===== src/rtl/alu_issue_arbiter.sv =====
// Two-requester issue arbiter for the shared four-lane vector ALU: round-robin grant,
// single-cycle start pulse, tagged completion, illegal-opcode screening and hung-ALU timeout.
module alu_issue_arbiter #(
   parameter int TAG_W   = 4,
   parameter int TIMEOUT = 15
) (
   input  logic             clk,
   input  logic             reset,
   input  logic             req0_valid,
   input  logic [3:0]       req0_op,
   input  logic [TAG_W-1:0] req0_tag,
   output logic             req0_ready,
   input  logic             req1_valid,
   input  logic [3:0]       req1_op,
   input  logic [TAG_W-1:0] req1_tag,
   output logic             req1_ready,
   output logic             alu_start,
   output logic [3:0]       alu_op,
   input  logic             alu_rdy,
   output logic             busy,
   output logic             done_valid,
   output logic             done_id,
   output logic [TAG_W-1:0] done_tag,
   output logic             done_err,
   output logic [1:0]       dbg_state
);

   // Handshake: a request transfers on reqN_valid && reqN_ready; ready is combinational,
   // high only in IDLE for the granted requester; requesters hold valid/op/tag until ready.
   typedef enum logic [1:0] {
      IDLE  = 2'd0,
      ISSUE = 2'd1,
      WAIT  = 2'd2,
      DONE  = 2'd3
   } state_t;

   localparam logic [7:0] TIMEOUT_C = 8'(TIMEOUT);

   state_t           state, state_n;
   logic             rr_last;
   logic             id_q;
   logic             err_q;
   logic [TAG_W-1:0] tag_q;
   logic [7:0]       cnt;

   logic             grant0, grant1, accept, acc_id, acc_illegal, timeout_hit;
   logic [3:0]       acc_op;
   logic [TAG_W-1:0] acc_tag;

   // On a tie the requester that did not win last time is granted.
   always_comb begin
      grant0 = 1'b0;
      grant1 = 1'b0;
      if (state == IDLE) begin
         if (req0_valid && req1_valid) begin
            grant0 = rr_last;
            grant1 = !rr_last;
         end else begin
            grant0 = req0_valid;
            grant1 = req1_valid;
         end
      end
   end

   assign accept      = grant0 | grant1;
   assign acc_id      = grant1;
   assign acc_op      = grant1 ? req1_op : req0_op;
   assign acc_tag     = grant1 ? req1_tag : req0_tag;
   assign acc_illegal = acc_op[3] & acc_op[2] & acc_op[1];
   assign timeout_hit = (cnt + 8'd1) == TIMEOUT_C;
   assign dbg_state   = state;

   always_comb begin
      state_n    = state;
      req0_ready = grant0;
      req1_ready = grant1;
      alu_start  = 1'b0;
      busy       = (state != IDLE);
      done_valid = 1'b0;
      done_id    = 1'b0;
      done_tag   = '0;
      done_err   = 1'b0;
      case (state)
         IDLE: begin
            if (accept) state_n = acc_illegal ? DONE : ISSUE;
         end
         ISSUE: begin
            alu_start = 1'b1;
            state_n   = WAIT;
         end
         WAIT: begin
            // alu_rdy on the same cycle as the timeout still counts as success
            if (alu_rdy || timeout_hit) state_n = DONE;
         end
         DONE: begin
            done_valid = 1'b1;
            done_id    = id_q;
            done_tag   = tag_q;
            done_err   = err_q;
            state_n    = IDLE;
         end
         default: state_n = IDLE;
      endcase
   end

   always_ff @(posedge clk) begin
      if (reset) begin
         state   <= IDLE;
         rr_last <= 1'b1;
         id_q    <= 1'b0;
         tag_q   <= '0;
         err_q   <= 1'b0;
         alu_op  <= 4'b0000;
         cnt     <= 8'd0;
      end else begin
         state <= state_n;
         case (state)
            IDLE: begin
               if (accept) begin
                  rr_last <= acc_id;
                  id_q    <= acc_id;
                  tag_q   <= acc_tag;
                  err_q   <= acc_illegal;
                  // ALU control keeps sampling alu_op, so only a real issue may change it
                  if (!acc_illegal) alu_op <= acc_op;
               end
            end
            ISSUE: cnt <= 8'd0;
            WAIT: begin
               if (!alu_rdy) begin
                  cnt <= cnt + 8'd1;
                  if (timeout_hit) err_q <= 1'b1;
               end
            end
            default: ;
         endcase
      end
   end

endmodule


===== config.mk =====
export PLATFORM = asap7
export DESIGN_NAME = alu_issue_arbiter
export DESIGN_NICKNAME = d
export VERILOG_FILES = /design/src/rtl/alu_issue_arbiter.sv
export SDC_FILE = /design/constraint.sdc
export NUM_CORES = 1
export LEC_CHECK = 0
export BUFFER_PORTS_ARGS = -buffer_cell BUFx4_ASAP7_75t_R
export CAP_MARGIN = 15
export CORE_ASPECT_RATIO = 1.1
export CORE_MARGIN = 1
export CORE_UTILIZATION = 23
export CORNER = WC
export CTS_CLUSTER_SIZE = 24
export DETAILED_ROUTE_END_ITERATION = 7
export PLACE_DENSITY = 0.47
export SLEW_MARGIN = 10
export SYNTH_ARGS = -nofsm -noshare
export SYNTH_HDL_FRONTEND = slang
export SYNTH_SLANG_ARGS = --single-unit

===== constraint.sdc =====
# times in ps, capacitances in fF
create_clock -name clk -period 350 [get_ports clk]
set_input_delay 70 -clock clk [delete_from_list [all_inputs] [get_ports clk]]
set_output_delay 70 -clock clk [all_outputs]
set_load 1 [all_outputs]

==> flow_summary.ini <==
[final_layout]
fin_util_pct = 35.5
fin_nets = 239
stdcell_area_sq_um = 27.6
diodes = 0
drive_above_1_share_pct = 55.3
syn2layout_area_growth_pct = 50.3

[worst_setup_path]
critPathMaxStageDelay_ps = 100
r2r-start = dbg_state[1]$_SDFFE_PP0P_
crit_path_cell_trace = BUFx3, OR2x6, NOR2x1, BUFx4f
start_kind = flop
endpoint_kind = output pin
arrival_ps = 319
slowest_stage = DFFHQNx1
path_class = reg2out
worst-path-max-fanout = 8
critPathBufInv = 2
cp_top_family = flip-flops
required_ps = 280
critPathLaunch = dbg_state[1]$_SDFFE_PP0P_

[synth]
async_flop_share_pct = 0
synth_nets = 179
synth_area_leader_cell = DFFHQNx1
syn_area_sq_um = 18.4
synth_cell_type_count = 28
syn_inst = 158
ys_seq_area_share_pct = 33.3
ys_top_cells_by_area = DFFHQNx1, OA211x2, NOR2x1
synth_ff_type = DFFHQNx1
syn_area_per_cell_sq_um = 0.116
ys_warn_count = 1
ys_seq_elements = 21
synth_top_area_share_pct = 33.3

[run_status]
status = complete, but fails checks
violations = setup timing

[worst_hold_path]
hold_class = in2reg
hp-start = req0_op[1]

[timing]
hold_viol_final = 0
rsz0062_at_grt = yes
period_minus_slack_ps = 389
period_share_pct = 111
fin_skew_ps = 9.00
fin_ws_ps = -39.2
slew_headroom_pct = 61.2
worst_pin_slew_ps = 124
fmax_mhz = 2570
slew_violations = 0
setup_violations = 24

[clock_tree]
htree_levels = 1
cts.sinks = 21
cts_hold_buf = 0
path_clk_slew_ps = 64
clock_latency_ps = 73
cts_tree = built
root_buffer = BUFx2
cts_inserted_buffers = 3
clockBufferDepth = 2

[floorplanning]
boundaryPins = 38
start_util_pct = 23.6
row_count = 34
dieArea_sq_um = 120
die_h_microns = 11.4
core_area_sq_um = 77.8
die_w_microns = 10.5

[global_routing]
grt.overflow.total = 0
grtUsageTotal_pct = 4.43
grt_pass1_vias = 1460
grt_max_degree = 13
grt_pass1_wl_microns = 668

[run]
cap_viol_max_count = 0

[power_and_ir_drop]
p_sw_uw = 50.6
p_per_area_nw_per_um2 = 6420
finalPower_uw = 178
peakVddDrop_v = 0.00134
pwr-share-seq_pct = 38.5
p_comb_share_pct = 42.0
clkPwrFrac_pct = 19.5
internal_power_uw = 127
power_leakage_uw = 0.414
sw_frac_of_total_pct = 28.5

[placed_design]
dp.final_hpwl_microns = 318
routabilityCongestion = 0.516
portBuffers = 37
postPlaceCellArea_sq_um = 24.6

[routing]
wl_per_cell_microns = 1.49
num_vias = 1503
detailedRoute.firstIterationViolations = 31
ant_nets = 0
drc_errors = 0
drtPass1Iterations = 3
via_per_inst = 5.27
totalWireLength_microns = 425
-- sequential cells by signal, summed over array words and instances, names as in the netlist --
name / count
cnt: 8
alu_op: 4
tag_q: 4
dbg_state: 2
err_q: 1
id_q: 1
rr_last: 1
-- area by class of cell --
cell class,count,area [sq um]
Timing Repair Buffer,71,7.67
Sequential cell,21,6.12
Tap cell,68,1.98
Multi-Input combinational cell,97,10.1
Fill cell,417,50.2
Clock buffer,4,0.423
Inverter,24,1.30
-- Yosys cell counts, types with 2 or more instances --
library cell / n
OA211x2: 11
BUFx3: 2
AO21x1: 9
OR4x1: 2
BUFx6f: 2
AND3x1: 11
OAI21x1: 3
INVx1: 22
AND2x2: 5
OR3x1: 8
AO32x1: 2
NAND2x1: 8
NOR2x1: 14
OA21x2: 7
DFFHQNx1: 21
OR2x2: 8
BUFx2: 11
AOI21x1: 2
-- routing by layer --
| metal | routed length [microns] | up-vias | GRT usage [%] |
|---|---|---|---|
| M7 | 0 | - | 0 |
| M3 | 197 | 63 | 8.67 |
| M1 | - | 635 | - |
| M4 | 31 | 18 | 1.76 |
| M6 | 0 | 0 | 0 |
| M2 | 186 | 787 | 10.1 |
| M5 | 10 | 0 | 0.939 |
-- worst reg2reg max path, stage delays in order (launching register included) --
cell and delay (ps):
DFFHQNx1 100, BUFx3 41, BUFx6f 29, OR3x1 47
OR3x1 58, XOR2x2 54, AND2x2 27
-- timing repair --
item | CTS | global route
pin swaps | 8 | 11
setup buffers | 7 | 3
endpoints found under the setup margin | 17 | 34
resized for setup | 44 | 22
-- through the flow --
stage	instances	hold slack (ps)	setup TNS, ps	setup slack [ps]
2_1_floorplan	158	90.6	-229	-42.6
3_3_place_gp	271	98.6	-5.11	-3.62
3_5_place_dp	271	99.0	-1.76	-1.27
4_1_cts	282	46.6	-488	-39.2
5_1_grt	285	41.5	-850	-55.7
6_report	285	47.6	-481	-39.2
-- kinds of logic (layout without fill, tap and decap cells) --
group	count (synthesis)	after routing	share of synthesized area [%]
simple gates	59	59	28.8
buf+inv	40	99	14.4
compound gates	37	37	22.6
flops	21	21	33.3
xor+xnor	1	1	0.872
-- power by group through the flow --
stage	Clock (uW)	Sequential [uW]	Combinational, uW
final	34.7	68.3	74.5
after global routing	37.2	68.7	78.3
after CTS	35.2	68.4	69.0
after detailed placement	0	70.5	57.5
after global placement	0	70.6	57.8
after floorplan	0	71.0	42.4
-- path summary, 6_finish.rpt --
check | to | slack [ps] | cells after the start
max | done_tag[1] | -39 | 4
min | alu_op[1]$_SDFFE_PP0P_ | 48 | 2
max reg2reg | cnt[2]$_SDFFE_PP0P_ | -27 | 6
min reg2reg | alu_op[2]$_SDFFE_PP0P_ | 98 | 2
-- placed cells by master (no fill, tap or decap), drive strengths merged --
master / Yosys / layout
AND4: 1 / 1
XOR2: 1 / 1
INV: 24 / 24
BUF: 16 / 75
AOI21: 2 / 2
AO221: 1 / 1
AO32: 2 / 2
AO211: 1 / 1
OA21: 7 / 7
OR3: 8 / 8
AND3: 11 / 11
NAND2: 8 / 8
OR4: 2 / 2
OR2: 8 / 8
DFFHQN: 21 / 21
OR5: 1 / 1
AO21: 9 / 9
OAI21: 3 / 3
AND2: 6 / 6
AOI211: 1 / 1
OA211: 11 / 11
NOR2: 14 / 14
Note: power is estimated with default switching activity, not from simulation.
